The PDK used here is IHP SG13G2 with a modified .lib file: the timing, capacitance and power values were changed, while the .lef, .gds and wire RC files are unchanged. All results below are for the modified .lib, and differ from what the original PDK gives.

`config.mk`:
```
export PLATFORM = ihp-sg13g2
export DESIGN_NAME = vga_stream_out
export DESIGN_NICKNAME = d
export VERILOG_FILES = /design/src/rtl/vga_stream_out.sv
export SDC_FILE = /design/constraint.sdc
export NUM_CORES = 1
export LEC_CHECK = 0
export BUFFER_PORTS_ARGS = -buffer_cell sg13g2_buf_2
export CAP_MARGIN = 30
export CORE_AREA = 20 20 97 115
export CTS_BUF_LIST = sg13g2_buf_8
export DETAILED_ROUTE_END_ITERATION = 12
export DIE_AREA = 0 0 117 135
export LIB_FILES = /design/modified/sg13g2_stdcell_typ_1p20V_25C.lib
export MAX_ROUTING_LAYER = Metal4
export PLACE_DENSITY = 0.81
export SLEW_MARGIN = 15
export SYNTH_ARGS = -nofsm -noshare
export SYNTH_HDL_FRONTEND = slang
export SYNTH_SLANG_ARGS = --single-unit
```
`constraint.sdc`:
```
create_clock -name clk -period 2.14 [get_ports clk]
set_clock_uncertainty 0.05 [all_clocks]
set_input_delay 0.321 -clock clk [delete_from_list [all_inputs] [get_ports clk]]
set_output_delay 0.321 -clock clk [all_outputs]
set_load 0.01 [all_outputs]
```
`src/rtl/vga_stream_out.sv`:
```
// VGA raster output stage: 640x480@60 timing fed by a valid/ready pixel stream with SOP framing.
// Optional colour-bar generator enabled by defining VGA_TEST_PATTERN_EN (adds the test_mode input).
module vga_stream_out #(
    parameter int H_ACTIVE = 640,
    parameter int H_FP     = 16,
    parameter int H_SYNC   = 96,
    parameter int H_BP     = 48,
    parameter int V_ACTIVE = 480,
    parameter int V_FP     = 10,
    parameter int V_SYNC   = 2,
    parameter int V_BP     = 33,
    parameter int COLOR_W  = 4,
    parameter logic [3*COLOR_W-1:0] UFLOW_RGB = 12'hF0F
) (
    input  logic                   clk,
    input  logic                   reset,
    input  logic [3*COLOR_W-1:0]   pix_data,
    input  logic                   pix_valid,
    input  logic                   pix_sop,
`ifdef VGA_TEST_PATTERN_EN
    input  logic                   test_mode,
`endif
    output logic                   pix_ready,
    output logic                   vga_hs_n,
    output logic                   vga_vs_n,
    output logic                   vga_blank_n,
    output logic                   vga_sync_n,
    output logic [COLOR_W-1:0]     vga_r,
    output logic [COLOR_W-1:0]     vga_g,
    output logic [COLOR_W-1:0]     vga_b,
    output logic                   frame_start,
    output logic                   underflow
);

    localparam int H_TOTAL = H_ACTIVE + H_FP + H_SYNC + H_BP;
    localparam int V_TOTAL = V_ACTIVE + V_FP + V_SYNC + V_BP;
    localparam int HW      = $clog2(H_TOTAL);
    localparam int VW      = $clog2(V_TOTAL);
    localparam int PW      = 3 * COLOR_W;

    localparam logic [HW-1:0] H_ACT_C  = HW'(H_ACTIVE);
    localparam logic [HW-1:0] H_SS_C   = HW'(H_ACTIVE + H_FP);
    localparam logic [HW-1:0] H_SE_C   = HW'(H_ACTIVE + H_FP + H_SYNC);
    localparam logic [HW-1:0] H_LAST_C = HW'(H_TOTAL - 1);
    localparam logic [VW-1:0] V_ACT_C  = VW'(V_ACTIVE);
    localparam logic [VW-1:0] V_SS_C   = VW'(V_ACTIVE + V_FP);
    localparam logic [VW-1:0] V_SE_C   = VW'(V_ACTIVE + V_FP + V_SYNC);
    localparam logic [VW-1:0] V_LAST_C = VW'(V_TOTAL - 1);

    typedef enum logic [1:0] {SEEK, ARMED, STREAM, FLUSH} state_t;

    state_t        state, next_state;
    logic [HW-1:0] h_cnt;
    logic [VW-1:0] v_cnt;
    logic          active, at_origin, frame_end, set_uflow;
    logic [PW-1:0] rgb_p0;

    assign active     = (h_cnt < H_ACT_C) && (v_cnt < V_ACT_C);
    assign at_origin  = (h_cnt == '0) && (v_cnt == '0);
    assign frame_end  = (h_cnt == H_LAST_C) && (v_cnt == V_LAST_C);
    assign vga_sync_n = 1'b0;

`ifdef VGA_TEST_PATTERN_EN
    // Bar order white..black maps onto the index bits as R=~b1, G=~b2, B=~b0.
    logic [2:0]    bar_idx;
    logic [PW-1:0] bar_rgb;
    assign bar_idx = 3'(int'(h_cnt) / (H_ACTIVE / 8));
    assign bar_rgb = {{COLOR_W{~bar_idx[1]}}, {COLOR_W{~bar_idx[2]}}, {COLOR_W{~bar_idx[0]}}};
`endif

    always_comb begin
        next_state = state;
        pix_ready  = 1'b0;
        rgb_p0     = '0;
        set_uflow  = 1'b0;
        case (state)
            SEEK: begin
                pix_ready = !(pix_valid && pix_sop);
                if (pix_valid && pix_sop) next_state = ARMED;
            end
            ARMED: begin
                if (at_origin) begin
                    pix_ready = 1'b1;
                    if (pix_valid) begin
                        rgb_p0     = pix_data;
                        next_state = STREAM;
                    end else begin
                        rgb_p0     = UFLOW_RGB;
                        set_uflow  = 1'b1;
                        next_state = FLUSH;
                    end
                end
            end
            STREAM: begin
                // Valid is checked before SOP; a misaligned SOP is left in the stream.
                if (active) begin
                    if (!pix_valid) begin
                        pix_ready  = 1'b1;
                        rgb_p0     = UFLOW_RGB;
                        set_uflow  = 1'b1;
                        next_state = FLUSH;
                    end else if (pix_sop && !at_origin) begin
                        next_state = ARMED;
                    end else if (!pix_sop && at_origin) begin
                        next_state = SEEK;
                    end else begin
                        pix_ready = 1'b1;
                        rgb_p0    = pix_data;
                    end
                end
            end
            FLUSH: begin
                if (active) rgb_p0 = UFLOW_RGB;
                if (frame_end) next_state = SEEK;
            end
            default: next_state = SEEK;
        endcase
`ifdef VGA_TEST_PATTERN_EN
        if (test_mode) begin
            pix_ready  = 1'b0;
            set_uflow  = 1'b0;
            next_state = SEEK;
            rgb_p0     = active ? bar_rgb : '0;
        end
`endif
    end

    // Output register stage: everything below is one cycle behind the counters.
    always_ff @(posedge clk) begin
        if (reset) begin
            h_cnt                 <= '0;
            v_cnt                 <= '0;
            state                 <= SEEK;
            underflow             <= 1'b0;
            vga_hs_n              <= 1'b1;
            vga_vs_n              <= 1'b1;
            vga_blank_n           <= 1'b0;
            {vga_r, vga_g, vga_b} <= '0;
            frame_start           <= 1'b0;
        end else begin
            state <= next_state;
            if (h_cnt == H_LAST_C) begin
                h_cnt <= '0;
                v_cnt <= (v_cnt == V_LAST_C) ? '0 : v_cnt + 1'b1;
            end else begin
                h_cnt <= h_cnt + 1'b1;
            end
            vga_hs_n              <= !((h_cnt >= H_SS_C) && (h_cnt < H_SE_C));
            vga_vs_n              <= !((v_cnt >= V_SS_C) && (v_cnt < V_SE_C));
            vga_blank_n           <= active;
            {vga_r, vga_g, vga_b} <= rgb_p0;
            frame_start           <= at_origin;
            underflow             <= underflow | set_uflow;
        end
    end

endmodule
```
`ihp-sg13g2_excerpts/config.mk`:
```
# From ihp-sg13g2/config.mk (excerpt)
# The design's config.mk overrides what is set with ?=.
export DONT_USE_CELLS += \
sg13g2_lgcp_1 \
sg13g2_sighold \
sg13g2_slgcp_1 \
sg13g2_dfrbp_2
export MIN_ROUTING_LAYER    ?= Metal2
export MAX_ROUTING_LAYER    ?= Metal5
```
`ihp-sg13g2_excerpts/tech.lef`:
```
# From ihp-sg13g2/lef/sg13g2_tech.lef (excerpt)
LAYER Metal2
  TYPE ROUTING ;
  DIRECTION VERTICAL ;
  PITCH 0.48 ;
  WIDTH 0.20 ;
END Metal2
LAYER Metal3
  TYPE ROUTING ;
  DIRECTION HORIZONTAL ;
  PITCH 0.42 ;
  WIDTH 0.20 ;
END Metal3
LAYER Metal4
  TYPE ROUTING ;
  DIRECTION VERTICAL ;
  PITCH 0.48 ;
  WIDTH 0.20 ;
END Metal4
LAYER Metal5
  TYPE ROUTING ;
  DIRECTION HORIZONTAL ;
  PITCH 0.42 ;
  WIDTH 0.20 ;
END Metal5
# From ihp-sg13g2/lef/sg13g2_stdcell.lef (excerpt)
SITE CoreSite
  CLASS CORE ;
  SIZE 0.48 BY 3.78 ;
END CoreSite
```
`ihp-sg13g2_excerpts/setRC.tcl`:
```
# From ihp-sg13g2/setRC.tcl (excerpt)
# Resistance in kohm and capacitance in pF, per um of wire. Final timing uses extracted values instead.
set_layer_rc -layer Metal2 -resistance 2.53519E-03 -capacitance 1.69121E-04
set_layer_rc -layer Metal3 -resistance 1.54329E-03 -capacitance 1.82832E-04
set_layer_rc -layer Metal4 -resistance 6.31424E-04 -capacitance 1.66454E-04
set_layer_rc -layer Metal5 -resistance 6.84051E-04 -capacitance 8.57431E-05
set_wire_rc -signal -resistance 2.07259E-03 -capacitance 1.73072E-04
set_wire_rc -clock -resistance 2.48603E-03 -capacitance 1.44812E-04
```
`ihp-sg13g2_excerpts/modified/cells.lib`:
```
/* modified .lib: these are not the original PDK's values */
/* Excerpt of the modified library that the flow read. Cells: for some kinds of gate, the type with
   the most instances after synthesis of the first run. Some cells of the worst setup path after
   layout of the first run are included. Delay tables are given for some arcs of that path, cut to
   the rows and columns near its slews and loads. Where several tables fit an arc's edges, the
   slowest sets its delay; tables that set no delay on this path are left out. The other tables are
   samples, cut to their first index points. Other cells, attributes and tables are omitted. */
/* /design/modified/sg13g2_stdcell_typ_1p20V_25C.lib (modified) */
library (sg13g2_stdcell_typ_1p20V_25C) {
  delay_model : table_lookup;
  capacitive_load_unit (1,pf);
  leakage_power_unit : "1pW";
  time_unit : "1ns";
  voltage_unit : "1V";
  nom_voltage : 1.2;
  power_lut_template (POWER_7x7ds1) {
    variable_1 : input_transition_time;
    variable_2 : total_output_net_capacitance;
  }
  lu_table_template (TIMING_DELAY_7x7ds1) {
    variable_1 : input_net_transition;
    variable_2 : total_output_net_capacitance;
  }
  power_lut_template (passive_POWER_7x1ds1) {
    variable_1 : input_transition_time;
  }
  cell (sg13g2_a21oi_1) {
    area : 9.072;
    cell_leakage_power : 203.769;
    pin (Y) {
      direction : "output";
      function : "!((A1*A2)+B1)";
      max_capacitance : 0.3;
    }
    pin (A1) {
      direction : "input";
      capacitance : 0.00265225;
    }
    pin (A2) {
      direction : "input";
      capacitance : 0.00268355;
    }
    pin (B1) {
      direction : "input";
      capacitance : 0.0025329;
    }
  }
  cell (sg13g2_a221oi_1) {
    area : 14.5152;
    pin (Y) {
      direction : "output";
      function : "!((A1*A2)+(B1*B2)+C1)";
      max_capacitance : 0.3;
      timing () {
        related_pin : "A2";
        timing_sense : negative_unate;
        timing_type : combinational;
        when : "(A1 * B1 * !B2 * !C1)";
        cell_rise (TIMING_DELAY_7x7ds1) {
          index_1 ("0.0186, 0.0966, 0.174");
          index_2 ("0.001, 0.0234");
          values ( \
            "0.0865933, 0.232344", \
            "0.108688, 0.255356", \
            "0.123698, 0.272452" \
          );
        }
      }
    }
    pin (A1) {
      direction : "input";
      capacitance : 0.00261056;
    }
    pin (A2) {
      direction : "input";
      capacitance : 0.00264217;
    }
    pin (B1) {
      direction : "input";
      capacitance : 0.00257359;
    }
    pin (B2) {
      direction : "input";
      capacitance : 0.00265812;
    }
    pin (C1) {
      direction : "input";
      capacitance : 0.00251319;
    }
  }
  cell (sg13g2_and2_1) {
    area : 9.072;
    cell_leakage_power : 235.313;
    pin (X) {
      direction : "output";
      function : "(A*B)";
      max_capacitance : 0.3;
      timing () {
        related_pin : "A";
        timing_sense : positive_unate;
        timing_type : combinational;
        cell_rise (TIMING_DELAY_7x7ds1) {
          index_1 ("0.0186, 0.0966");
          index_2 ("0.001, 0.0234, 0.039");
          values ( \
            "0.0364636, 0.0742951, 0.0983318", \
            "0.054168, 0.0925348, 0.11653" \
          );
        }
      }
    }
    pin (A) {
      direction : "input";
      capacitance : 0.00259341;
    }
    pin (B) {
      direction : "input";
      capacitance : 0.00258684;
    }
  }
  cell (sg13g2_buf_1) {
    area : 7.2576;
    cell_leakage_power : 166.579;
    pin (X) {
      direction : "output";
      function : "A";
      max_capacitance : 0.3;
    }
    pin (A) {
      direction : "input";
      capacitance : 0.00165227;
    }
  }
  cell (sg13g2_buf_2) {
    area : 9.072;
    pin (X) {
      direction : "output";
      function : "A";
      max_capacitance : 0.6;
      timing () {
        related_pin : "A";
        timing_sense : positive_unate;
        timing_type : combinational;
        cell_rise (TIMING_DELAY_7x7ds1) {
          index_1 ("0.0186, 0.0966");
          index_2 ("0.001, 0.0468");
          values ( \
            "0.0476581, 0.107272", \
            "0.0794821, 0.140015" \
          );
        }
      }
    }
    pin (A) {
      direction : "input";
      capacitance : 0.00191206;
    }
  }
  cell (sg13g2_dfrbpq_1) {
    area : 48.9888;
    cell_leakage_power : 1128.24;
    pin (Q) {
      direction : "output";
      function : "IQ";
      max_capacitance : 0.3;
      timing () {
        related_pin : "CLK";
        timing_sense : non_unate;
        timing_type : rising_edge;
        cell_fall (TIMING_DELAY_7x7ds1) {
          index_1 ("0.0186, 0.0966");
          index_2 ("0.0234, 0.039");
          values ( \
            "0.167294, 0.194985", \
            "0.197482, 0.225282" \
          );
        }
      }
    }
    pin (CLK) {
      direction : "input";
      capacitance : 0.00210496;
      internal_power () {
        rise_power (passive_POWER_7x1ds1) {
          index_1 ("0.0186, 0.0966");
          values ( \
            "0.0111573, 0.0107671" \
          );
        }
      }
    }
    pin (D) {
      direction : "input";
      capacitance : 0.00107891;
    }
    pin (RESET_B) {
      direction : "input";
      capacitance : 0.00386586;
    }
    ff (IQ,IQN) {
      clear : "RESET_B'";
      clocked_on : "CLK";
      next_state : "D";
    }
  }
  cell (sg13g2_inv_1) {
    area : 5.4432;
    cell_leakage_power : 78.124;
    pin (Y) {
      direction : "output";
      function : "!(A)";
      max_capacitance : 0.3;
      timing () {
        related_pin : "A";
        timing_sense : negative_unate;
        timing_type : combinational;
        cell_rise (TIMING_DELAY_7x7ds1) {
          index_1 ("0.0186, 0.0966");
          index_2 ("0.001, 0.0234");
          values ( \
            "0.0117219, 0.0483912", \
            "0.022705, 0.072606" \
          );
        }
      }
    }
    pin (A) {
      direction : "input";
      capacitance : 0.00283878;
    }
  }
  cell (sg13g2_nand2b_1) {
    area : 9.072;
    pin (Y) {
      direction : "output";
      function : "!(!A_N*B)";
      max_capacitance : 0.3;
      timing () {
        related_pin : "B";
        timing_sense : negative_unate;
        timing_type : combinational;
        cell_fall (TIMING_DELAY_7x7ds1) {
          index_1 ("0.0966, 0.174");
          index_2 ("0.001, 0.0234");
          values ( \
            "0.0311962, 0.0856627", \
            "0.0384672, 0.101404" \
          );
        }
      }
    }
    pin (A_N) {
      direction : "input";
      capacitance : 0.00230945;
    }
    pin (B) {
      direction : "input";
      capacitance : 0.00311613;
    }
  }
  cell (sg13g2_nand4_1) {
    area : 10.8864;
    cell_leakage_power : 119.043;
    pin (Y) {
      direction : "output";
      function : "!(A*B*C*D)";
      max_capacitance : 0.3;
      timing () {
        related_pin : "C";
        timing_sense : negative_unate;
        timing_type : combinational;
        cell_fall (TIMING_DELAY_7x7ds1) {
          index_1 ("0.174, 0.3294");
          index_2 ("0.001, 0.0234");
          values ( \
            "0.0626091, 0.159717", \
            "0.0761109, 0.183595" \
          );
        }
      }
      internal_power () {
        related_pin : "D";
        rise_power (POWER_7x7ds1) {
          index_1 ("0.0186, 0.0966");
          index_2 ("0.001, 0.0234");
          values ( \
            "0.00234705, 0.00230935", \
            "0.00214372, 0.00222569" \
          );
        }
      }
    }
    pin (A) {
      direction : "input";
      capacitance : 0.00295716;
    }
    pin (B) {
      direction : "input";
      capacitance : 0.00310065;
    }
    pin (C) {
      direction : "input";
      capacitance : 0.00311994;
    }
    pin (D) {
      direction : "input";
      capacitance : 0.00308932;
    }
  }
  cell (sg13g2_nor2_1) {
    area : 7.2576;
    cell_leakage_power : 94.5328;
    pin (Y) {
      direction : "output";
      function : "!(A+B)";
      max_capacitance : 0.3;
      internal_power () {
        related_pin : "B";
        rise_power (POWER_7x7ds1) {
          index_1 ("0.0186, 0.0966");
          index_2 ("0.001, 0.0234, 0.039");
          values ( \
            "0.00161027, 0.00191146, 0.00191327", \
            "0.00155014, 0.00172886, 0.00175447" \
          );
        }
      }
    }
    pin (A) {
      direction : "input";
      capacitance : 0.00319271;
    }
    pin (B) {
      direction : "input";
      capacitance : 0.00306501;
    }
  }
  cell (sg13g2_nor2_2) {
    area : 10.8864;
    pin (Y) {
      direction : "output";
      function : "!(A+B)";
      max_capacitance : 0.3;
      timing () {
        related_pin : "B";
        timing_sense : negative_unate;
        timing_type : combinational;
        cell_rise (TIMING_DELAY_7x7ds1) {
          index_1 ("0.0966, 0.174, 0.3294");
          index_2 ("0.001, 0.0234");
          values ( \
            "0.0428155, 0.110591", \
            "0.0515812, 0.134139", \
            "0.0637377, 0.170148" \
          );
        }
      }
    }
    pin (A) {
      direction : "input";
      capacitance : 0.00609349;
    }
    pin (B) {
      direction : "input";
      capacitance : 0.00588454;
    }
  }
  cell (sg13g2_nor4_1) {
    area : 10.8864;
    pin (Y) {
      direction : "output";
      function : "!(A+B+C+D)";
      max_capacitance : 0.3;
      timing () {
        related_pin : "B";
        timing_sense : negative_unate;
        timing_type : combinational;
        cell_rise (TIMING_DELAY_7x7ds1) {
          index_1 ("0.0186, 0.0966");
          index_2 ("0.001, 0.0234, 0.039");
          values ( \
            "0.0921076, 0.313587, 0.465678", \
            "0.112909, 0.335409, 0.487997" \
          );
        }
      }
    }
    pin (A) {
      direction : "input";
      capacitance : 0.00313609;
    }
    pin (B) {
      direction : "input";
      capacitance : 0.00315315;
    }
    pin (C) {
      direction : "input";
      capacitance : 0.00312095;
    }
    pin (D) {
      direction : "input";
      capacitance : 0.00297422;
    }
  }
  cell (sg13g2_o21ai_1) {
    area : 9.072;
    cell_leakage_power : 235.55;
    pin (Y) {
      direction : "output";
      function : "!((A1+A2)*B1)";
      max_capacitance : 0.3;
      timing () {
        related_pin : "A1";
        timing_sense : negative_unate;
        timing_type : combinational;
        cell_rise (TIMING_DELAY_7x7ds1) {
          index_1 ("0.0186, 0.0966");
          index_2 ("0.001, 0.0234");
          values ( \
            "0.0581521, 0.194555", \
            "0.082953, 0.222748" \
          );
        }
      }
    }
    pin (A1) {
      direction : "input";
      capacitance : 0.00337155;
    }
    pin (A2) {
      direction : "input";
      capacitance : 0.0033406;
    }
    pin (B1) {
      direction : "input";
      capacitance : 0.00320963;
    }
  }
  cell (sg13g2_or4_1) {
    area : 14.5152;
    cell_leakage_power : 136.52;
    pin (X) {
      direction : "output";
      function : "(A+B+C+D)";
      max_capacitance : 0.3;
      timing () {
        related_pin : "A";
        timing_sense : positive_unate;
        timing_type : combinational;
        cell_rise (TIMING_DELAY_7x7ds1) {
          index_1 ("0.0186, 0.0966, 0.174");
          index_2 ("0.001, 0.0234, 0.039");
          values ( \
            "0.048636, 0.0987775, 0.130591", \
            "0.0796536, 0.129685, 0.161509", \
            "0.101087, 0.152008, 0.183716" \
          );
        }
      }
    }
    pin (A) {
      direction : "input";
      capacitance : 0.0024067;
    }
    pin (B) {
      direction : "input";
      capacitance : 0.00232235;
    }
    pin (C) {
      direction : "input";
      capacitance : 0.00229188;
    }
    pin (D) {
      direction : "input";
      capacitance : 0.00221553;
    }
  }
  cell (sg13g2_tiehi) {
    area : 7.2576;
    cell_leakage_power : 81.2925;
    pin (L_HI) {
      direction : "output";
      function : "1";
    }
  }
  cell (sg13g2_xor2_1) {
    area : 14.5152;
    cell_leakage_power : 290.163;
    pin (X) {
      direction : "output";
      function : "(A^B)";
      max_capacitance : 0.3;
      timing () {
        related_pin : "A";
        timing_sense : non_unate;
        timing_type : combinational;
        cell_rise (TIMING_DELAY_7x7ds1) {
          index_1 ("0.0186, 0.0966, 0.174");
          index_2 ("0.001, 0.0234, 0.039");
          values ( \
            "0.0287758, 0.0934268, 0.137706", \
            "0.0427964, 0.109646, 0.154069", \
            "0.0513765, 0.123299, 0.168094" \
          );
        }
      }
    }
    pin (A) {
      direction : "input";
      capacitance : 0.00430895;
    }
    pin (B) {
      direction : "input";
      capacitance : 0.00385171;
    }
  }
}
```
The following results are with the modified .lib, not the original.
## Use of the excerpt's cells after synthesis of the first run

Instances and area:

| cell type | number | total area (µm²) |
|---|---|---|
| dfrbpq_1 | 39 | 1910.6 |
| nor2_1 | 27 | 196.0 |
| nand4_1 | 20 | 217.7 |
| o21ai_1 | 16 | 145.2 |
| buf_1 | 10 | 72.6 |
| inv_1 | 10 | 54.4 |
| xor2_1 | 9 | 130.6 |
| and2_1 | 8 | 72.6 |
| a21oi_1 | 7 | 63.5 |
| nor4_1 | 4 | 43.5 |
| buf_2 | 4 | 36.3 |
| a221oi_1 | 3 | 43.5 |
| or4_1 | 2 | 29.0 |
| nor2_2 | 2 | 21.8 |
| nand2b_1 | 2 | 18.1 |
| tiehi | 1 | 7.3 |
| types not in the excerpt (17) | 78 | 889.0 |
| all cells | 242 | 3951.7 |

## Cell delays on the worst setup path of the routed design of the first run

Loads are pin plus wire capacitance. Wire resistance can move a delay away from a plain table lookup.

| start of the path | value |
|---|---|
| kind | register -> output |
| launch clock arrival | 0.1296 ns |

Arc by arc:

| cell type | arc | edges | input wire delay (ns) | input slew (ns) | load (pF) | cell delay (ns) |
|---|---|---|---|---|---|---|
| dfrbpq_1 | CLK to Q | rise to fall | 0.0000 | 0.0203 | 0.0255 | 0.1716 |
| nor4_1 | B to Y | fall to rise | 0.0003 | 0.0672 | 0.0096 | 0.1907 |
| nand4_1 | C to Y | rise to fall | 0.0002 | 0.1784 | 0.0196 | 0.1437 |
| nor2_2 | B to Y | fall to rise | 0.0002 | 0.1275 | 0.0220 | 0.1151 |
| nand2b_1 | B to Y | rise to fall | 0.0006 | 0.1015 | 0.0041 | 0.0392 |
| a221oi_1 | A2 to Y | fall to rise | 0.0000 | 0.0231 | 0.0024 | 0.0973 |
| buf_2 | A to X | rise to rise | 0.0000 | 0.0746 | 0.0140 | 0.0876 |

| at the end point | value |
|---|---|
| arrival time | 0.9762 ns |
| data required time | 1.7690 ns |
| setup slack | 0.7928 ns |

The following results are with the modified .lib, not the original.
==> metrics.txt, run 1 <==
maximum VDD drop=4.143 mV; Core ar.=6967 µm²; # resized after CTS=0; Worst slew margin=91.16%; die height=135 µm; Required @ worst endpoint=1770 ps; clk sinks=39; n_taps=0; largest net degree at the start of global routing=9; die area=15800 µm²; Initial DRC Count=125; cell area after synthesis=3952 µm²; Fmax achieved=742.3 MHz; register area share after synthesis=48.35%; share of layout cells above drive strength 1=14.87%; CP Data Arrival Time=980 ps; RSZ-0062 raised after global routing=false; Critical Path Sink Type=output port; Root Driver=buf_8; WL final=6.693 mm; Slew Viols, Final=0; ANT nets after route=0; global-route wire length before repair=10.54 mm; startpoint types=register; commonest non-fill, non-tap cells in the layout=39 x dfrbpq_1, 39 x tiehi, 33 x buf_2; htree depth=3; vias in the first global route=1801; Area growth syn-to-layout=16.76%; DRC=0; worst skew pair latency=130 ps; layout net count=333; max_cap viols=0; Clk pin slew, worst setup/hold paths=20 ps; max-fanout violation count=0; Via density=5.965; Hold/Removal Path Class=reg -> reg; Longest Clk Path Bufs=2; Num CTS Buffers=9; Period minus WS final=1347 ps; Leak=252.3 nW; final worst path period share=62.95%; total negative slack=0 ps; crit-path max FO=6; initial antenna violation count=0; pwr dens=350.6 nW/µm²; CTS tree=done; Final Hold Viols=0; status=completed; Metal4 wire length=192 µm; Setup WS post-layout=792.8 ps; crit path max-delay cell type=nor4_1; final setup vio count=0; Worst Path Buf+Inv=1; max incr delay on CP=190 ps; total gr overflow=0; Total GRT Usage=8.541%; hold_buf cts=0; most common flop cell mapped by yosys=dfrbpq_1; 1st-pass router iterations=4; dpl cells=306; # IOs=35; Port Buffers=33; routed wl Metal3=2.697 mm; DP Wirelength=5.256 mm; worst path cell trace=nor4_1, nand4_1, nor2_2, nand2b_1, a221oi_1, buf_2; wire per inst=21.18 µm; Layout fillers=351; CP top delay family=simple AND/OR/NAND/NOR gates; Yosys cell types=33; non-filler instance count after layout=316; Initial Util=56.72%; WS Path Type=reg -> out; wire length on Metal2=3.803 mm; Synth Area per Inst=16.33 µm²; Ys Warns=1; setup bufs post-CTS=0; Post-Place Setup Slack=946.7 ps; via count=1885; FP Rows=24; die width=117 µm; gpl congestion=0.6393; synthesis-stage register bit count=39; Slew @ Worst Pin=221.7 ps; Syn Inst Count=242; # diodes=0
## cell usage after synthesis, types with 2 or more instances
cell | instances | area (µm²)
nand3b_1 | 9 | 114.3
nor4_2 | 2 | 43.55
nand3_1 | 19 | 172.4
nand2b_1 | 2 | 18.14
nor2b_1 | 2 | 18.14
dfrbpq_1 | 39 | 1911
xnor2_1 | 8 | 116.1
nand4_1 | 20 | 217.7
a21oi_1 | 7 | 63.50
nor3_1 | 8 | 72.58
buf_1 | 10 | 72.58
buf_2 | 4 | 36.29
nand2_1 | 13 | 94.35
and3_1 | 2 | 25.40
xor2_1 | 9 | 130.6
and2_1 | 8 | 72.58
a21o_1 | 2 | 25.40
or4_1 | 2 | 29.03
nor4_1 | 4 | 43.55
buf_8 | 4 | 94.35
o21ai_1 | 16 | 145.2
nor2_1 | 27 | 196.0
a221oi_1 | 3 | 43.55
and4_1 | 3 | 43.55
nor2_2 | 2 | 21.77
inv_1 | 10 | 54.43
## where the power goes
group,internal [mW],switching (mW)
sequential,1.02,0.0115
combinational,0.0522,0.0953
clock,0.279,0.155
total,1.36,0.261
## routing by layer
| metal | GRT usage (%) | share of wire, % |
|---|---|---|
| Metal2 | 17.44 | 57 |
| Metal3 | 8.283 | 40 |
| Metal4 | 0 | 2.9 |
| Metal5 | - | 0 |
## final timing paths
check	cells past startpoint	from	endpoint	slack (ps)
hold reg to reg	2	underflow	underflow	190
hold / removal	2	underflow	underflow	190
setup reg to reg	7	h_cnt[7]	vga_b[0]	1050
setup / recovery	6	h_cnt[0]	pix_ready	790
## cell families (layout without fill, tap and decap cells)
kind of cell | count (synthesis) | count (layout) | share of synthesized area, %
buffers and inverters | 29 | 65 | 6.887
AOI/OAI and AO/OA | 30 | 30 | 7.667
DFF | 39 | 39 | 48.35
xor gates and xnor gates | 17 | 17 | 6.244
other | 2 | 40 | 0.3673
and+or+nand+nor | 125 | 125 | 30.49
## tightest hold or removal path: cells and delay by family, from the launching register on
| kind | cells | cell delay, ps |
|---|---|---|
| and+or+nand+nor | 1 | 30 |
| AOI/OAI and AO/OA | 1 | 50 |
| DFF | 1 | 140 |
## layout make-up
class	instances	area, µm²	area share [%]
clock buffers	9	212.3	4.601
clock inverters	1	5.443	0.1180
inverters	10	54.43	1.180
multi-input cells	172	1755	38.03
flip-flops and latches	39	1911	41.41
tie cells	40	290.3	6.292
repair buffers	45	386.5	8.376
## metrics by stage
step | hold slack, ps | total power, mW | cell area, µm² | utilization (%)
floorplan | 155.1 | 1.159 | 4228 | -
global placement | 176.1 | 1.183 | 4396 | 63.10
detailed placement | 179.2 | 1.187 | 4396 | 63.10
CTS | 188.1 | 1.625 | 4614 | 66.22
global route | 197.7 | 1.673 | 4614 | 66.22
finish | 187.4 | 1.618 | 4614 | 66.22
## state kept, by name (all words and copies together) (netlist names), 2 cells and up
name and cells:
h_cnt 10, v_cnt 10, vga_r 4, vga_b 4, vga_g 4, state 2
Note: power is estimated with default switching activity, not from simulation.
==> inputs of run 2 (changes only) <==
--- a/config.mk
+++ b/config.mk
@@ -5,15 +5,16 @@
 export SDC_FILE = /design/constraint.sdc
 export NUM_CORES = 1
 export LEC_CHECK = 0
+export ABC_AREA = 1
 export BUFFER_PORTS_ARGS = -buffer_cell sg13g2_buf_2
 export CAP_MARGIN = 30
-export CORE_AREA = 20 20 97 115
+export CORE_AREA = 20 20 100 119
 export CTS_BUF_LIST = sg13g2_buf_8
 export DETAILED_ROUTE_END_ITERATION = 12
-export DIE_AREA = 0 0 117 135
+export DIE_AREA = 0 0 120 139
 export LIB_FILES = /design/modified/sg13g2_stdcell_typ_1p20V_25C.lib
 export MAX_ROUTING_LAYER = Metal4
-export PLACE_DENSITY = 0.81
+export PLACE_DENSITY = 0.78
 export SLEW_MARGIN = 15
 export SYNTH_ARGS = -nofsm -noshare
 export SYNTH_HDL_FRONTEND = slang
==> constraint.sdc (replaced) <==
create_clock -name clk -period 1.1 [get_ports clk]
set_clock_uncertainty 0.05 [all_clocks]
set_input_delay 0.165 -clock clk [delete_from_list [all_inputs] [get_ports clk]]
set_output_delay 0.165 -clock clk [all_outputs]
set_load 0.01 [all_outputs]
The following results are with the modified .lib, not the original.
==> metrics.txt, run 2 <==
status=completed; Slew @ Worst Pin=142.7 ps (-79.02 ps); ANT nets after route=0 (unchanged); max-fanout violation count=0 (unchanged); crit-path max FO=5 (-1); die width=120 µm (+2.6%); WS Path Type=reg -> out; crit path max-delay cell type=dfrbpq_1; Initial DRC Count=60 (-52%); Leak=290.3 nW (+15%); Final Hold Viols=0 (unchanged); wire per inst=16.50 µm (-22%); Hold/Removal Path Class=in -> reg; Via density=4.782 (-20%); worst path cell trace=nor2_2, nand3_1, nor2_1, nand2_1, nand2_1, nand3_1, nand3_1, nand2b_1, buf_2; Core ar.=7530 µm² (+8.1%); largest area contributor in the netlist=dfrbpq_1; Slew Viols, Final=0 (unchanged); pwr dens=744.2 nW/µm² (+110%); register area share after synthesis=48.37% (about the same); via count=1841 (-2.3%); Port Buffers=33 (unchanged); n_taps=0 (unchanged); gpl congestion=0.5594 (-12%); Synth Area per Inst=13.04 µm² (-20%); # diodes=0 (unchanged); Period minus WS final=973.1 ps; maximum VDD drop=5.913 mV (+43%); startpoint types=register; Longest Clk Path Bufs=2 (unchanged); Ys Warns=1 (unchanged); Clk pin slew, worst setup/hold paths=20 ps (about the same); htree depth=3 (unchanged); final setup vio count=0 (unchanged); CP Data Arrival Time=760 ps (-220 ps); Yosys cell types=23 (-30%); Largest regs=h_cnt (10), v_cnt (10); most common cell after layout, fill and taps aside=nand2_1; setup bufs post-CTS=0 (unchanged); vias in the first global route=1795 (-0.33%); cell area after synthesis=3950 µm² (about the same); DP Wirelength=5.113 mm (-2.7%); max incr delay on CP=170 ps (-20 ps); die area=16680 µm² (+5.6%); Root Driver=buf_8; die height=139 µm (+3.0%); 1st-pass router iterations=4 (unchanged); Area growth syn-to-layout=19.43%; commonest non-fill, non-tap cells in the layout=86 x nand2_1, 76 x inv_1, 39 x dfrbpq_1, 39 x tiehi, 33 x buf_2; global-route wire length before repair=9.986 mm (-5.3%); clk sinks=39 (unchanged); final worst path period share=88.47%; max_cap viols=0 (unchanged); total negative slack=0 ps (unchanged); crit-path most repeated cell=nand3_1; DRC=0 (unchanged); CTS tree=done; Required @ worst endpoint=880 ps (-890 ps); FP Rows=25 (+4.2%); Critical Path Sink Type=output port; WL final=6.352 mm (-5.1%); count leader, synth=nand2_1; Num CTS Buffers=9 (unchanged); total gr overflow=0 (unchanged); Fmax achieved=1028 MHz; Commonest cells post-synth=86 x nand2_1, 75 x inv_1, 39 x dfrbpq_1; Synth area leaders=dfrbpq_1 48%, nand2_1 16%, inv_1 10%, nand3_1 6.2%, nand2b_1 5.3%; hold_buf cts=0 (unchanged); Worst slew margin=94.31% (+3.2 points); worst skew pair latency=130 ps (about the same); RSZ-0062 raised after global routing=false; layout net count=402 (+21%); synthesis-stage register bit count=39 (unchanged); share of layout cells above drive strength 1=13.25% (-1.6 points); Total GRT Usage=7.494% (-1.0 points); Syn Inst Count=303 (+25%); Worst Path Buf+Inv=1 (unchanged); largest net degree at the start of global routing=9 (unchanged); # resized after CTS=0 (unchanged); post-layout util=62.65% (-3.6 points); Initial Util=52.46% (-4.3 points); Layout fillers=415 (+18%); CP top delay family=simple AND/OR/NAND/NOR gates; initial antenna violation count=0 (unchanged); share of the synthesized area in the top cell type=48.37% (about the same); most common flop cell mapped by yosys=dfrbpq_1; # IOs=35 (unchanged)
[run 2: cell count changes in the layout (fill, tap and decap cells not counted), moves of 7 or more]
cell      previous run  this run
and2_1               8         0
inv_1               11        76
nand2_1             13        86
nand2b_1             2        23
nand3_1             19        27
nand3b_1             9         1
nand4_1             20         9
nor2_1              27        10
nor3_1               8         1
o21ai_1             16         4
xor2_1               9         0
[run 2: tightest hold or removal path, delay by kind of cell]
kind,cells,cell delay (ps)
buffers and inverters,2,60
AND/OR/NAND/NOR,2,50
[run 2: cell families (layout without fill, tap and decap cells)]
group / Yosys count / in the layout / synth area share [%]
XOR/XNOR: 5 / 5 / 1.837
AND/OR/NAND/NOR: 167 / 167 / 35.00
other: 2 / 40 / 0.3675
buffers and inverters: 83 / 127 / 12.63
flip-flops: 39 / 39 / 48.37
AO/OA/AOI/OAI: 7 / 7 / 1.791
[run 2: area by class of cell]
type | count | area (µm²) | share of cell area (%)
clock buffers | 9 | 212.3 | 4.500
clock inverters | 1 | 5.443 | 0.1154
inverters | 78 | 430.0 | 9.115
multi-input cells | 179 | 1526 | 32.35
flip-flops and latches | 39 | 1911 | 40.50
tie cells | 40 | 290.3 | 6.154
repair buffers | 39 | 342.9 | 7.269
[run 2: path summary, 6_finish.rpt]
check,startpoint,endpoint,slack (ps),cells after the start
setup / recovery,h_cnt[7],pix_ready,130,9
hold / removal,pix_data[6],vga_g[2],120,4
setup reg to reg,h_cnt[7],vga_r[0],210,12
hold reg to reg,h_cnt[5],vga_hs_n,180,2
[run 2: report_power, final]
part	switching (mW)	internal [mW]
logic	0.357	0.219
clock network	0.296	0.543
registers	0.0296	2.07
[run 2: metrics by stage]
stage,cell area [µm²],setup WS (ps),hold slack (ps),power [mW],std cells
after floorplan,4226,343.5,155.9,2.551,341
after global placement,4500,238.6,170.9,2.670,375
after detailed placement,4500,221.5,174.6,2.681,375
after CTS,4717,116.7,109.1,3.535,385
after global routing,4717,48.07,113.6,3.675,385
final,4717,126.9,115.5,3.511,385
[run 2: routing by layer]
layer | up-vias | track usage, % | routed length, µm
Metal2 | 742 | 14.58 | 3668
Metal4 | 0 | 0 | 217
Metal5 | - | - | 0
Metal1 | 1055 | - | -
Metal3 | 44 | 7.808 | 2466
==> inputs of run 3 (changes only) <==
--- a/config.mk
+++ b/config.mk
@@ -14,7 +14,7 @@
 export DIE_AREA = 0 0 120 139
 export LIB_FILES = /design/modified/sg13g2_stdcell_typ_1p20V_25C.lib
 export MAX_ROUTING_LAYER = Metal4
-export PLACE_DENSITY = 0.78
+export PLACE_DENSITY_LB_ADDON = 0.12
 export SLEW_MARGIN = 15
 export SYNTH_ARGS = -nofsm -noshare
 export SYNTH_HDL_FRONTEND = slang
The following results are with the modified .lib, not the original.
==> metrics.txt, run 3 (same netlist as run 2, synthesis figures left out) <==
layout net count=401 (-0.25%); DRC=0 (unchanged); CTS tree=done; crit-path max FO=5 (unchanged); die height=139 µm (unchanged); maximum VDD drop=5.085 mV (-14%); total gr overflow=0 (unchanged); global-route wire length before repair=9.856 mm (-1.3%); Required @ worst endpoint=880 ps (about the same); Final Hold Viols=0 (unchanged); setup bufs post-CTS=0 (unchanged); Via density=4.615 (-3.5%); worst skew pair latency=130 ps (about the same); initial antenna violation count=0 (unchanged); max_cap viols=0 (unchanged); Slew Viols, Final=0 (unchanged); Port Buffers=33 (unchanged); WL final=5.983 mm (-5.8%); Layout fillers=432 (+4.1%); ANT nets after route=0 (unchanged); die area=16680 µm² (unchanged); Slew @ Worst Pin=138.8 ps (-3.901 ps); RSZ-0062 raised after global routing=false; crit-path most repeated cell=nand2_1; max incr delay on CP=160 ps (about the same); max-fanout violation count=0 (unchanged); Initial DRC Count=102 (+70%); WS Path Type=reg -> out; Worst slew margin=94.46% (+0.16 points); Worst R2R Setup Slack=230 ps (+20 ps); total negative slack=0 ps (unchanged); wire length on Metal2=3.478 mm (-5.2%); Num CTS Buffers=9 (unchanged); post-layout util=62.55% (-0.096 points); vias in the first global route=1749 (-2.6%); Period minus WS final=955.6 ps (-17.54 ps); Setup WS post-layout=144.4 ps (+17.54 ps); CP Data Arrival Time=740 ps (-20 ps); status=completed; Fmax achieved=1046 MHz (+1.8%); Post-Place Setup Slack=232.3 ps (+10.76 ps); gpl congestion=0.5571 (-0.41%); final setup vio count=0 (unchanged); wire per inst=15.58 µm (-5.6%); # diodes=0 (unchanged); Top Layer Used=Metal4; FP Rows=25 (unchanged); die width=120 µm (unchanged); largest net degree at the start of global routing=9 (unchanged); Core ar.=7530 µm² (unchanged); DP Wirelength=5.016 mm (-1.9%); n_taps=0 (unchanged); worst path cell trace=nor2_1, nand2_1, nor2_1, nand2_1, nand2_1, nand3_1, nand3_1, nand2b_1, buf_2; most common cell after layout, fill and taps aside=nand2_1; pwr dens=740.0 nW/µm² (-0.56%); Critical Path Sink Type=output port; startpoint types=register; via count=1772 (-3.7%); Hold/Removal Path Class=in -> reg; Clk pin slew, worst setup/hold paths=20 ps (about the same); # resized after CTS=0 (unchanged); routed wl Metal3=2.361 mm (-4.3%); 1st-pass router iterations=4 (unchanged); Area growth syn-to-layout=19.25%; clk sinks=39 (unchanged); Initial Util=52.46% (unchanged); share of layout cells above drive strength 1=13.28% (+0.034 points); Root Driver=buf_8; commonest non-fill, non-tap cells in the layout=86 x nand2_1, 76 x inv_1, 39 x dfrbpq_1, 39 x tiehi, 33 x buf_2; Total GRT Usage=7.357% (-0.14 points); final worst path period share=86.87% (-1.6 points); crit path max-delay cell type=dfrbpq_1; # IOs=35 (unchanged); Leak=285.7 nW (-1.6%); Metal4 wire length=143 µm (-34%); Longest Clk Path Bufs=2 (unchanged); htree depth=3 (unchanged); Largest regs=h_cnt (10), v_cnt (10); hold_buf cts=0 (unchanged)
## run 3: critical path, delay by kind of cell (launching register included)
family | cells | cell delay [ps]
buf+inv | 1 | 70
simple gates | 8 | 390
flops | 1 | 160
## run 3: area by class of cell
type                    instances  area (µm²)  share of cell area [%]
clock buffers                   9       212.3                   4.507
clock inverters                 1       5.443                  0.1156
inverters                      78       430.0                   9.129
multi-input cells             179        1526                   32.40
flip-flops and latches         39        1911                   40.56
tie cells                      40       290.3                   6.163
repair buffers                 38       335.7                   7.126
## run 3: where the power goes
group / internal, mW / switching, mW / total, mW
Combinational: 0.219 / 0.349 / 0.567
Sequential: 2.07 / 0.0286 / 2.09
Clock: 0.542 / 0.281 / 0.824
Total: 2.83 / 0.658 / 3.49
## run 3: worst paths after layout
kind / startpoint / end / depth (start not counted)
worst min register to register: underflow / underflow / 3
worst min-delay path: pix_data[5] / vga_g[1] / 4
worst max register to register: v_cnt[0] / vga_b[2] / 12
worst max-delay path: v_cnt[0] / pix_ready / 9
## run 3: through the flow
stage | power, mW | hold slack, ps | cells | area, µm²
global route | 3.652 | 106.5 | 384 | 4710
floorplan | 2.551 | 155.9 | 341 | 4226
finish | 3.486 | 114.0 | 384 | 4710
detailed placement | 2.677 | 170.6 | 374 | 4492
global placement | 2.671 | 169.9 | 374 | 4492
CTS | 3.522 | 107.7 | 384 | 4710
## run 3: per-layer routing
layer / track usage [%] / vias to the layer above
Metal1: - / 1047
Metal3: 7.677 / 33
Metal2: 14.30 / 692
Metal4: 0 / 0
Metal5: - / -
